[src/rtl/tetris_pkg.sv]
// Shared Tetris definitions: piece encodings, grid/preview geometry and spawn location.
// A preview cell holds piece type + 1, so 0 always means empty.
package tetris_pkg;

    typedef enum logic [2:0] {
        PIECE_I = 3'd0,
        PIECE_O = 3'd1,
        PIECE_T = 3'd2,
        PIECE_S = 3'd3,
        PIECE_Z = 3'd4,
        PIECE_J = 3'd5,
        PIECE_L = 3'd6
    } piece_e;

    localparam logic [7:0] NEXT_PIECE_BASE_ADDR = 8'd240;
    localparam int         PREVIEW_W            = 3;
    localparam int         PREVIEW_CELLS        = 12;
    localparam int         FIELD_W              = 10;
    localparam logic [7:0] SPAWN_BASE_ADDR      = 8'd4;

    function automatic logic [2:0] cell_to_type(input logic [2:0] cell_lsbs);
        return cell_lsbs - 3'd1;
    endfunction

endpackage

[src/rtl/preview_to_field_addr.sv]
// Combinational map of a row-major preview index to its playfield address at the spawn point.
// Zero latency; the 8-bit result wraps modulo 256.
module preview_to_field_addr
    import tetris_pkg::*;
(
    input  logic [3:0] idx,
    output logic [7:0] field_addr
);

    logic [3:0] row;
    logic [3:0] col;

    always_comb begin
        row        = idx / 4'(PREVIEW_W);
        col        = idx % 4'(PREVIEW_W);
        field_addr = SPAWN_BASE_ADDR + 8'(row) * 8'(FIELD_W) + 8'(col);
    end

endmodule

[src/rtl/next_piece_loader.sv]
// Loads the next piece from the grid preview region into playfield spawn addresses; start->loaded is 14 cycles
// (26 with NEXT_PIECE_LOADER_CLEAR_EN, which also wipes the preview). No backpressure: start is ignored while busy.
module next_piece_loader
    import tetris_pkg::*;
(
    input  logic       clk,
    input  logic       rst,
    input  logic       start,
    output logic       busy,
    output logic       loaded,
    output logic       error,
    output logic [7:0] mem_addr,
    output logic       mem_we,
    output logic [7:0] mem_wdata,
    input  logic [7:0] mem_rdata,
    output logic [2:0] piece_type,
    output logic [7:0] piece_addr_1,
    output logic [7:0] piece_addr_2,
    output logic [7:0] piece_addr_3,
    output logic [7:0] piece_addr_4
);

    localparam logic [2:0] ST_IDLE  = 3'd0;
    localparam logic [2:0] ST_READ  = 3'd1;
    localparam logic [2:0] ST_DRAIN = 3'd2;
    localparam logic [2:0] ST_DONE  = 3'd3;
`ifdef NEXT_PIECE_LOADER_CLEAR_EN
    localparam logic [2:0] ST_CLEAR = 3'd4;
`endif

    localparam logic [3:0] LAST_IDX = 4'(PREVIEW_CELLS - 1);

    logic [2:0]      state_q, state_d;
    logic [3:0]      k_q, k_d;
    logic            cap_vld_q, cap_vld_d;
    logic [3:0]      cap_idx_q, cap_idx_d;
    logic [2:0]      found_q, found_d;
    logic [7:0]      first_q, first_d;
    logic            err_q, err_d;
    logic [2:0]      type_q, type_d;
    logic [3:0][7:0] addr_q, addr_d;
    logic [7:0]      cell_addr;

    preview_to_field_addr u_map (
        .idx        (cap_idx_q),
        .field_addr (cell_addr)
    );

    always_comb begin
        state_d   = state_q;
        k_d       = k_q;
        found_d   = found_q;
        first_d   = first_q;
        err_d     = err_q;
        type_d    = type_q;
        addr_d    = addr_q;
        cap_vld_d = (state_q == ST_READ);
        cap_idx_d = k_q;

        // cap_* tags the read issued last cycle, which is what mem_rdata carries now
        if (cap_vld_q && (mem_rdata != 8'd0)) begin
            if (found_q < 3'd4) begin
                addr_d[found_q[1:0]] = cell_addr;
            end
            if (found_q == 3'd0) begin
                type_d  = cell_to_type(mem_rdata[2:0]);
                first_d = mem_rdata;
            end else if (mem_rdata != first_q) begin
                err_d = 1'b1;
            end
            if (mem_rdata > 8'd7) begin
                err_d = 1'b1;
            end
            if (found_q != 3'd5) begin
                found_d = found_q + 3'd1;
            end
        end

        case (state_q)
            ST_IDLE: begin
                if (start) begin
                    state_d = ST_READ;
                    k_d     = 4'd0;
                    found_d = 3'd0;
                    first_d = 8'd0;
                    err_d   = 1'b0;
                    type_d  = 3'd0;
                    addr_d  = '0;
                end
            end
            ST_READ: begin
                k_d = k_q + 4'd1;
                if (k_q == LAST_IDX) begin
                    state_d = ST_DRAIN;
                    k_d     = 4'd0;
                end
            end
            ST_DRAIN: begin
`ifdef NEXT_PIECE_LOADER_CLEAR_EN
                state_d = ST_CLEAR;
`else
                state_d = ST_DONE;
`endif
                // the shape check must already be reflected in error while loaded is high
                if (found_d != 3'd4) begin
                    err_d = 1'b1;
                end
            end
`ifdef NEXT_PIECE_LOADER_CLEAR_EN
            ST_CLEAR: begin
                k_d = k_q + 4'd1;
                if (k_q == LAST_IDX) begin
                    state_d = ST_DONE;
                    k_d     = 4'd0;
                end
            end
`endif
            ST_DONE: begin
                state_d = ST_IDLE;
            end
            default: begin
                state_d = ST_IDLE;
            end
        endcase
    end

    always_ff @(posedge clk) begin
        if (rst) begin
            state_q   <= ST_IDLE;
            k_q       <= 4'd0;
            cap_vld_q <= 1'b0;
            cap_idx_q <= 4'd0;
            found_q   <= 3'd0;
            first_q   <= 8'd0;
            err_q     <= 1'b0;
            type_q    <= 3'd0;
            addr_q    <= '0;
        end else begin
            state_q   <= state_d;
            k_q       <= k_d;
            cap_vld_q <= cap_vld_d;
            cap_idx_q <= cap_idx_d;
            found_q   <= found_d;
            first_q   <= first_d;
            err_q     <= err_d;
            type_q    <= type_d;
            addr_q    <= addr_d;
        end
    end

    always_comb begin
        busy      = (state_q != ST_IDLE);
        loaded    = (state_q == ST_DONE);
        mem_wdata = 8'd0;
`ifdef NEXT_PIECE_LOADER_CLEAR_EN
        mem_we    = (state_q == ST_CLEAR);
        mem_addr  = ((state_q == ST_READ) || (state_q == ST_CLEAR)) ?
                    (NEXT_PIECE_BASE_ADDR + 8'(k_q)) : 8'd0;
`else
        mem_we    = 1'b0;
        mem_addr  = (state_q == ST_READ) ? (NEXT_PIECE_BASE_ADDR + 8'(k_q)) : 8'd0;
`endif
        error        = err_q;
        piece_type   = type_q;
        piece_addr_1 = addr_q[0];
        piece_addr_2 = addr_q[1];
        piece_addr_3 = addr_q[2];
        piece_addr_4 = addr_q[3];
    end

endmodule

[config.mk]
export PLATFORM = ihp-sg13g2
export DESIGN_NAME = next_piece_loader
export DESIGN_NICKNAME = d
export VERILOG_FILES = /design/src/rtl/tetris_pkg.sv /design/src/rtl/preview_to_field_addr.sv /design/src/rtl/next_piece_loader.sv
export SDC_FILE = /design/constraint.sdc
export NUM_CORES = 1
export LEC_CHECK = 0
export BUFFER_PORTS_ARGS = -buffer_cell sg13g2_buf_4
export CAP_MARGIN = 25
export CORE_AREA = 18 18 117 120
export CTS_CLUSTER_DIAMETER = 40
export CTS_CLUSTER_SIZE = 5
export DETAILED_ROUTE_END_ITERATION = 10
export DIE_AREA = 0 0 135 138
export GPL_TIMING_DRIVEN = 0
export HOLD_SLACK_MARGIN = 0.06
export PLACE_DENSITY_LB_ADDON = 0.15
export SYNTH_ARGS = -nofsm -noshare
export SYNTH_HDL_FRONTEND = slang
export SYNTH_SLANG_ARGS = --single-unit
[constraint.sdc]
create_clock -name clk -period 2.9 [get_ports clk]
set_clock_uncertainty 0.1 [all_clocks]
set_input_delay 0.435 -clock clk [delete_from_list [all_inputs] [get_ports clk]]
set_output_delay 0.435 -clock clk [all_outputs]
set_load 0.1 [all_outputs]
==> reports/metrics.yaml, run 1 <==
worst_setup_path:
  critPathTopFamily: "buffers and inverters"
  critical-path-max-stage-delay_ns: 0.25
  worst_setup_path_startpoint: "state_q[0]"
  critical_path_buffers_and_inverters: 2
  crit_type: "flip-flop to primary output"
  worst_r2r_path_depth: 7
  worstPathMaxFanout: 8
  worstPathCellList: "nand2_1 -> inv_1 -> and2_1 -> buf_4"
  timing.critical_path.required_ns: 2.37
  reg2reg_end: "found_q[0]"
  cp_slowest_cell: "sg13g2_dfrbpq_1"
  setup.worst_path.start_class: "flip-flop"
  worst_ep_arrival_time_ns: 1.25
  worst_setup_path_end_kind: "primary output"
  rrSetupSlack_ns: 1.39
  reg2reg_from: "state_q[0]"
clock_tree:
  worstSkewPairLatency_ns: 0.33
  post_cts.repair.setup_buffers: 0
  max-clock-path-buffers: 2
  tritoncts_num_sinks: 58
  tritoncts: "built"
  clock-root-buffer: "sg13g2_buf_4"
  postCtsHoldBufs: 0
  ctsHtreeMaxLevel: 4
  cts-buffers-inserted: 17
  clkSlewWorstSetupHoldPaths_ns: 0.03
  cts_resized: 0
final_layout:
  area_growth_syn_to_layout_pct: 34.5
  insertedDiodeCount: 0
  final_nets: 482
  finalNonFillerCells: 475
  drive_above_1_share: 0.189
  design_area_mm2: 0.00708
timing:
  worst-slew-pin-transition_ns: 0.282
  period_share: 0.617
  finalCriticalPeriod_ns: 1.79
  pins_over_their_fanout_limit: 1
  max_freq_mhz: 559
  timing_hold_violations_final: 0
  unrepaired_setup_endpoints_after_global_routing: "no"
  slew_viols_final: 0
  postLayoutSetupSlackWorst_ns: 1.11
  finalSetupViolCount: 0
  totalNegativeSetupSlack_ns: 0
  relSlewSlack: 0.888
pwr:
  finalPower_uw: 1920
  internal-power_uw: 1560
  sequentialPowerShare: 0.575
  irDropWorstVdd_mv: 3.58
  cellLeakagePower_uw: 0.208
  netSwitchingPower_uw: 360
  power_switching_share: 0.187
  clockPowerShare: 0.340
  pwr-share-comb: 0.085
  p_per_area_mw_per_mm2: 272
routing:
  drtAntennaViolNets: 0
  firstDrtPassIters: 5
  detail_route.vias_per_cell: 5.11
  vias: 2428
  routed_wirelength_um: 9890
  drt_drc_violations_left: 0
  wl_per_cell_um: 20.8
  starting_drt_drc_count: 172
yosys:
  ys_seq_elements: 58
  synthesis.area_per_instance_um2: 16.7
  synth_comb_area_leader: "simple AND/OR/NAND/NOR gates"
  most_frequent_cells_after_synthesis: "58 x sg13g2_dfrbpq_1, 38 x sg13g2_nor2_1, 32 x sg13g2_nand2_1"
  synth-seq-area-share: 0.540
  postSynth.topFlopCell: "sg13g2_dfrbpq_1"
  muxShareOfSynthArea: 0.0276
  post_synth_xor_area_fraction: 0.0276
  synth_simple_gate_area_frac: 0.252
  yosys.cell_types.count: 31
  syn_std_cell_area_mm2: 0.00526
  ys.warnings.count: 1
  post_synth_main_area_contributors: "sg13g2_dfrbpq_1 54%, sg13g2_nor2_1 5.2%, sg13g2_nand2_1 4.4%"
  post_synth_inst_count: 316
  synth_top_area_frac: 0.540
  synth_compound_area_frac: 0.0851
  synth_area_leader_cell: "sg13g2_dfrbpq_1"
  count_leader_synth: "sg13g2_dfrbpq_1"
placed_design:
  dpl_worst_slack_ns: 1.12
  port-buffer-count: 56
  hpwlAfterDp_um: 7910
  placedCellCount: 452
  place_congestion: 0.510
  post_dp_cell_area_mm2: 0.00666
min_path:
  hold_end: "cap_idx_q[3]"
  worstHoldPathType: "input port to flip-flop"
  min_delay_path_depth: 2
  holdCritStartpoint: "rst"
status:
  run_status: "finished with violations"
  failed_checks: "fanout limit"
floorplanning:
  floorplan.die.width_um: 135
  fp.dieArea_mm2: 0.0186
  die_h_um: 138
  floorplan.rows: 26
  core_area_mm2: 0.00967
  num_io_pins: 66
  initial_core_util: 0.544
  num_tap_cells: 0
global_route:
  globalRouteTotalUtil: 0.0790
  number_of_antenna_violations_at_the_first_check_in_global_routing: 0
  grt_max_degree: 17
  wire_length_of_the_first_global_routing_pass_um: 16300
  grt_overflow_total: 0
  grt_pass1_vias: 2541
run:
  max_capacitance_violation_total: 0
-- power by group through the flow --
stage | Clock [µW] | Sequential (µW) | Combinational, µW
after CTS | 667 | 1110 | 162
after detailed placement | 0 | 1120 | 161
after global routing | 708 | 1110 | 177
after global placement | 0 | 1120 | 153
after floorplan | 0 | 1130 | 102
final | 655 | 1110 | 163
-- cell usage in the layout, fill, tap and decap left out, drive strengths merged, types with 8 or more instances in the layout --
cell type / instances
xnor2: 9
buf: 118
nor2: 38
and2: 10
o21ai: 18
mux2: 8
nand3: 8
nand2: 32
nor2b: 12
nor3: 18
a21oi: 25
dfrbpq: 58
inv: 18
tiehi: 58
and3: 9
tielo: 9
nand4: 8
-- sequential cells by signal, indices dropped and copies added (netlist names) --
signal,flops
state_q,2
piece_addr_3,8
first_q,8
piece_type,3
piece_addr_1,8
piece_addr_2,8
cap_idx_d,4
cap_vld_q,1
error,1
found_q,3
cap_idx_q,4
piece_addr_4,8
-- metrics by stage --
step,hold WS [ns],utilization
floorplan,0.186,-
global placement,0.171,0.677
detailed placement,0.174,0.688
CTS,0.166,0.732
global route,0.151,0.732
finish,0.176,0.732
-- worst max-delay path by stage --
stage               depth (start not counted)               to  slack (ns)
detailed placement                         10  piece_addr_4[4]        1.12
global placement                            8  piece_addr_2[4]        1.33
finish                                      4      mem_addr[3]        1.11
CTS                                         4      mem_addr[3]        1.09
floorplan                                   2      mem_addr[0]        1.36
global route                                4      mem_addr[3]        0.95
-- metal layers --
layer | track usage | wire [µm]
Metal2 | 0.201 | 5420
Metal3 | 0.122 | 4320
Metal4 | 0.000734 | 144
Metal5 | 0 | 0
-- final cells by class --
class	instances	area, µm²
buffer	30	279
clock buffer	17	392
clock inverter	6	32.7
fill	448	2590
inverter	12	65.3
multi-input combinational	214	2060
sequential	58	2840
tie	67	486
timing repair buffer	71	922
-- cells by family (layout without fill, tap and decap cells) --
logic type	count (synthesis)	count (layout)
other cells	2	67
flops	58	58
buf+inv	42	136
mux	8	8
compound gates	48	48
xor+xnor	10	10
simple gates	148	148
(Power assumes the default switching activity.)
==> run 2, diff against run 1 <==
- clock period: 2.9 -> 1.65 ns (I/O delays scaled with it)
==> reports/metrics.yaml, run 2 (same netlist as run 1, synthesis figures left out) <==
pwr:
  cellLeakagePower_uw: 0.204  # -2.2%
  netSwitchingPower_uw: 637  # +77%
  internal-power_uw: 2760  # +77%
  p_per_area_mw_per_mm2: 469  # +73%
  finalPower_uw: 3400  # +77%
  power_switching_share: 0.187  # +0.000215
  irDropWorstVdd_mv: 6.29  # +76%
  clockPowerShare: 0.339  # about the same
  pwr-share-comb: 0.089  # +0.004
  sequentialPowerShare: 0.572  # -0.003
floorplanning:
  fp.dieArea_mm2: 0.0186  # unchanged
  initial_core_util: 0.544  # unchanged
  num_io_pins: 66  # unchanged
  num_tap_cells: 0  # unchanged
  floorplan.rows: 26  # unchanged
  floorplan.die.width_um: 135  # unchanged
  core_area_mm2: 0.00967  # unchanged
  die_h_um: 138  # unchanged
timing:
  max_freq_mhz: 641
  unrepaired_setup_endpoints_after_global_routing: "no"
  finalSetupViolCount: 0  # unchanged
  slew_viols_final: 0  # unchanged
  pins_over_their_fanout_limit: 1  # unchanged
  timing_hold_violations_final: 0  # unchanged
  relSlewSlack: 0.890  # +0.00272
  worst-slew-pin-transition_ns: 0.275  # -0.00683 ns
  period_share: 0.946
  totalNegativeSetupSlack_ns: 0  # unchanged
  finalCriticalPeriod_ns: 1.56
clock_tree:
  cts-buffers-inserted: 17  # unchanged
  clkSlewWorstSetupHoldPaths_ns: 0.03  # about the same
  max-clock-path-buffers: 2  # unchanged
  tritoncts_num_sinks: 58  # unchanged
  clock-root-buffer: "sg13g2_buf_4"
  worstSkewPairLatency_ns: 0.33  # about the same
  ctsHtreeMaxLevel: 4  # unchanged
  tritoncts: "built"
routing:
  firstDrtPassIters: 4  # -1
  detail_route.wirelength.metal2_um: 5580  # +2.9%
  vias: 2487  # +2.4%
  dr_wl_metal3_um: 4340  # +0.53%
  starting_drt_drc_count: 172  # unchanged
  routed_wirelength_um: 10100  # +1.9%
  drt_drc_violations_left: 0  # unchanged
  drtAntennaViolNets: 0  # unchanged
  wl_per_cell_um: 20.8  # -0.25%
  detail_route.vias_per_cell: 5.13  # +0.32%
  metal4_length_um: 144  # unchanged
worst_setup_path:
  reg2reg_end: "found_q[0]"
  reg2reg_from: "state_q[0]"
  worst_r2r_path_depth: 7  # unchanged
  crit_type: "input port to flip-flop"
  rrSetupSlack_ns: 0.20  # -1.19 ns
  setup.worst_path.start_class: "input port"
  timing.critical_path.required_ns: 1.74  # -0.63 ns
  worst_ep_arrival_time_ns: 1.65  # +0.40 ns
  cp-endpoint: "piece_addr_4[0]"
  worstPathMaxFanout: 8  # unchanged
  worst_setup_path_end_kind: "flip-flop"
  worst_setup_path_startpoint: "mem_rdata[6]"
run:
  max_capacitance_violation_total: 0  # unchanged
final_layout:
  final_nets: 492  # +2.1%
  area_growth_syn_to_layout_pct: 37.7
  mostFrequentLayoutCells: "62 x sg13g2_buf_4, 58 x sg13g2_dfrbpq_1, 58 x sg13g2_tiehi"
  insertedDiodeCount: 0  # unchanged
  drive_above_1_share: 0.198  # +0.00846
  layout_commonest_cell: "sg13g2_buf_4"
placed_design:
  place_congestion: 0.510  # unchanged
  port-buffer-count: 56  # unchanged
  hpwlAfterDp_um: 7910  # unchanged
status:
  run_status: "finished with violations"
  failed_checks: "fanout limit"
min_path:
  worstHoldPathType: "input port to flip-flop"
global_route:
  grt_pass1_vias: 2583  # +1.7%
  grt_max_degree: 17  # unchanged
  number_of_antenna_violations_at_the_first_check_in_global_routing: 0  # unchanged
  grt_overflow_total: 0  # unchanged
  globalRouteTotalUtil: 0.0800  # +0.000922
  wire_length_of_the_first_global_routing_pass_um: 16500  # +1.5%
[run 2: cell count changes in the layout (fill, tap and decap cells not counted)]
| cell | delta |
|---|---|
| sg13g2_inv_1 | -1 |
| sg13g2_inv_2 | +1 |
| sg13g2_nand2_1 | -1 |
| sg13g2_buf_1 | -3 |
| sg13g2_buf_2 | +4 |
| sg13g2_nand2_2 | +1 |
| sg13g2_dlygate4sd3_1 | +9 |
[run 2: layer usage]
layer / vias up / global-route usage / share of wire
Metal4: 0 / 0.000734 / 0.014
Metal3: 41 / 0.124 / 0.43
Metal2: 1090 / 0.203 / 0.55
Metal5: - / 0 / 0
Metal1: 1356 / - / -
[run 2: how the worst min path moves through the flow]
stage                          from         endpoint  slack, ns  depth (start not counted)
floorplan                first_q[0]       first_q[0]       0.19                          2
global placement    piece_addr_4[6]  piece_addr_4[6]       0.17                          1
detailed placement  piece_addr_4[6]  piece_addr_4[6]       0.17                          1
CTS                           start       state_q[0]       0.11                          5
global route                  start  piece_addr_4[0]       0.14                          4
finish                        start       state_q[0]       0.12                          5
[run 2: layout make-up]
type                    count  area, µm²
plain buffers              30        279
clock buffers              17        392
clock inverters             6       32.7
fillers                   427       2420
inverters                  12       67.1
multi-input cells         214       2070
flip-flops and latches     58       2840
tie cells                  67        486
repair buffers             81       1080
[run 2: critical path, stage by stage]
cell                  delay [ns]
sg13g2_dlygate4sd3_1        0.36
sg13g2_buf_4                0.08
sg13g2_nor4_2               0.18
sg13g2_nand3_1              0.12
sg13g2_buf_4                0.11
sg13g2_nand4_1              0.05
sg13g2_buf_2                0.12
sg13g2_buf_8                0.09
sg13g2_buf_2                0.14
sg13g2_nand3_1              0.11
sg13g2_o21ai_1              0.05
[run 2: stage by stage]
| stage | hold slack [ns] | instances | cell area (µm²) | worst slack, ns | utilization |
|---|---|---|---|---|---|
| finish | 0.125 | 485 | 7250 | 0.0897 | 0.750 |
| global route | 0.141 | 485 | 7250 | 0.00428 | 0.750 |
| CTS | 0.109 | 484 | 7230 | 0.0159 | 0.747 |
| detailed placement | 0.174 | 452 | 6660 | 0.0550 | 0.688 |
| global placement | 0.171 | 437 | 6550 | 0.264 | 0.677 |
| floorplan | 0.186 | 381 | 5740 | 0.301 | - |
[run 2: repair_timing]
item	in CTS	in global routing
hold buffers	9	0
hold endpoints to repair	12	0
resized for setup	0	6
setup endpoints to repair	0	23
setup buffers	0	1
[run 2: power by group through the flow]
stage / Clock [µW] / Combinational, µW / Sequential, µW
after global routing: 1240 / 327 / 1940
after global placement: 0 / 269 / 1960
after floorplan: 0 / 180 / 1980
after CTS: 1170 / 298 / 1940
final: 1150 / 302 / 1940
after detailed placement: 0 / 283 / 1960
==> run 3, diff against run 2 <==
==> constraint.sdc (replaced) <==
create_clock -name clk -period 1.65 [get_ports clk]
set_clock_uncertainty 0.1 [all_clocks]
set_input_delay 0.165 -clock clk [delete_from_list [all_inputs] [get_ports clk]]
set_output_delay 0.165 -clock clk [all_outputs]
set_load 0.1 [all_outputs]
==> reports/metrics.yaml, run 3 (same netlist as run 1, synthesis figures left out) <==
pwr:
  pwr-share-comb: 0.089  # about the same
  irDropWorstVdd_mv: 6.29  # about the same
  netSwitchingPower_uw: 636  # about the same
  internal-power_uw: 2760  # about the same
  cellLeakagePower_uw: 0.203  # -0.34%
  finalPower_uw: 3400  # about the same
  sequentialPowerShare: 0.572  # about the same
  power_switching_share: 0.187  # about the same
  p_per_area_mw_per_mm2: 468  # about the same
  clockPowerShare: 0.339  # about the same
clock_tree:
  worstSkewPairLatency_ns: 0.33  # about the same
  ctsHtreeMaxLevel: 4  # unchanged
  post_cts.repair.setup_buffers: 0  # unchanged
  clock-root-buffer: "sg13g2_buf_4"
  tritoncts_num_sinks: 58  # unchanged
  cts-buffers-inserted: 17  # unchanged
  max-clock-path-buffers: 2  # unchanged
  clkSlewWorstSetupHoldPaths_ns: 0.03  # about the same
  tritoncts: "built"
status:
  run_status: "finished with violations"
  failed_checks: "fanout limit"
timing:
  relSlewSlack: 0.888  # -0.00277
  max_freq_mhz: 662  # +3.3%
  totalNegativeSetupSlack_ns: 0  # unchanged
  pins_over_their_fanout_limit: 1  # unchanged
  timing_hold_violations_final: 0  # unchanged
  unrepaired_setup_endpoints_after_global_routing: "no"
  finalSetupViolCount: 0  # unchanged
  slew_viols_final: 0  # unchanged
  worst-slew-pin-transition_ns: 0.282  # +0.00694 ns
  finalCriticalPeriod_ns: 1.51  # -0.0502 ns
  period_share: 0.915  # -0.0305
  worst_hold_margin_ns: 0.182  # +0.0573 ns
worst_setup_path:
  reg2reg_from: "state_q[0]"
  timing.critical_path.required_ns: 1.76  # +0.02 ns
  worst_ep_arrival_time_ns: 1.62  # -0.03 ns
  worst_setup_path_end_kind: "flip-flop"
  worstPathMaxFanout: 8  # unchanged
  crit_type: "input port to flip-flop"
  setup.worst_path.start_class: "input port"
  worst_setup_path_startpoint: "mem_rdata[6]"
final_layout:
  finalNonFillerCells: 485  # unchanged
  layout_commonest_cell: "sg13g2_buf_4"
  area_growth_syn_to_layout_pct: 37.8  # about the same
  design_area_mm2: 0.00725  # about the same
  mostFrequentLayoutCells: "62 x sg13g2_buf_4, 58 x sg13g2_dfrbpq_1, 58 x sg13g2_tiehi"
  multi_input_combinational_cell_area_mm2: 0.00207  # unchanged
  final_nets: 492  # unchanged
  drive_above_1_share: 0.192  # -0.00619
  register_area_mm2: 0.00284  # unchanged
  insertedDiodeCount: 0  # unchanged
  final.fill_count: 429  # +0.47%
routing:
  wl_per_cell_um: 20.7  # -0.20%
  routed_wirelength_um: 10000  # -0.20%
  starting_drt_drc_count: 169  # -1.7%
  drt_drc_violations_left: 0  # unchanged
  drtAntennaViolNets: 0  # unchanged
  vias: 2479  # -0.32%
  detail_route.vias_per_cell: 5.11  # -0.32%
  firstDrtPassIters: 4  # unchanged
floorplanning:
  fp.dieArea_mm2: 0.0186  # unchanged
  initial_core_util: 0.544  # unchanged
  floorplan.rows: 26  # unchanged
  floorplan.die.width_um: 135  # unchanged
  num_tap_cells: 0  # unchanged
  core_area_mm2: 0.00967  # unchanged
  num_io_pins: 66  # unchanged
  die_h_um: 138  # unchanged
placed_design:
  port-buffer-count: 56  # unchanged
  hpwlAfterDp_um: 7910  # unchanged
  place_congestion: 0.510  # unchanged
  placedCellCount: 452  # unchanged
  post_dp_cell_area_mm2: 0.00666  # unchanged
min_path:
  worstHoldPathType: "flip-flop to flip-flop"
  holdCritStartpoint: "piece_addr_1[6]"
global_route:
  grt_overflow_total: 0  # unchanged
  number_of_antenna_violations_at_the_first_check_in_global_routing: 0  # unchanged
  grt_max_degree: 17  # unchanged
  globalRouteTotalUtil: 0.0800  # about the same
  wire_length_of_the_first_global_routing_pass_um: 16600  # +0.13%
  grt_pass1_vias: 2585  # +0.077%
run:
  max_capacitance_violation_total: 0  # unchanged
-- run 3: critical path: stages --
cell                  delay, ns
sg13g2_dlygate4sd3_1       0.36
sg13g2_buf_4               0.08
sg13g2_nor4_2              0.18
sg13g2_nand3_1             0.12
sg13g2_buf_4               0.11
sg13g2_nand4_1             0.11
sg13g2_buf_4               0.14
sg13g2_buf_1               0.16
sg13g2_nor2b_2             0.16
sg13g2_nor3_2              0.04
-- run 3: power by group through the flow --
stage	registers, µW	logic [µW]	clock network (µW)
floorplan	1980	180	0
global placement	1960	269	0
detailed placement	1960	283	0
CTS	1940	299	1170
global route	1940	328	1240
finish	1940	303	1150
-- run 3: per-layer routing --
metal   vias to the layer above  routed length, µm  global-route usage
Metal1                     1359                  -                   -
Metal5                        -                  0                   0
Metal2                     1083               5550               0.203
Metal3                       37               4340               0.124
Metal4                        0                155            0.000734
-- run 3: through the flow --
step | setup WS (ns) | utilization
floorplan | 0.367 | -
global placement | 0.314 | 0.677
detailed placement | 0.138 | 0.688
CTS | 0.0984 | 0.749
global route | 0.0340 | 0.750
finish | 0.140 | 0.750
-- run 3: path summary, 6_finish.rpt --
check                          to  slack, ns  cells past startpoint
setup / recovery  piece_addr_2[4]       0.14                     10
hold / removal    piece_addr_1[6]       0.18                      1
setup reg to reg       found_q[0]       0.19                      7
hold reg to reg   piece_addr_1[6]       0.18                      1
-- run 3: area by class of cell --
class / instances / area share
plain buffers: 30 / 0.0385
clock buffers: 17 / 0.0540
clock inverters: 6 / 0.00450
inverters: 12 / 0.00901
multi-input cells: 214 / 0.285
flip-flops and latches: 58 / 0.392
tie cells: 67 / 0.0671
repair buffers: 81 / 0.150
-- run 3: what timing repair did --
item,in CTS,in global routing
endpoints found under the hold margin,18,0
hold buffers,10,0
gates resized for setup,0,3
endpoints found under the setup margin,0,9
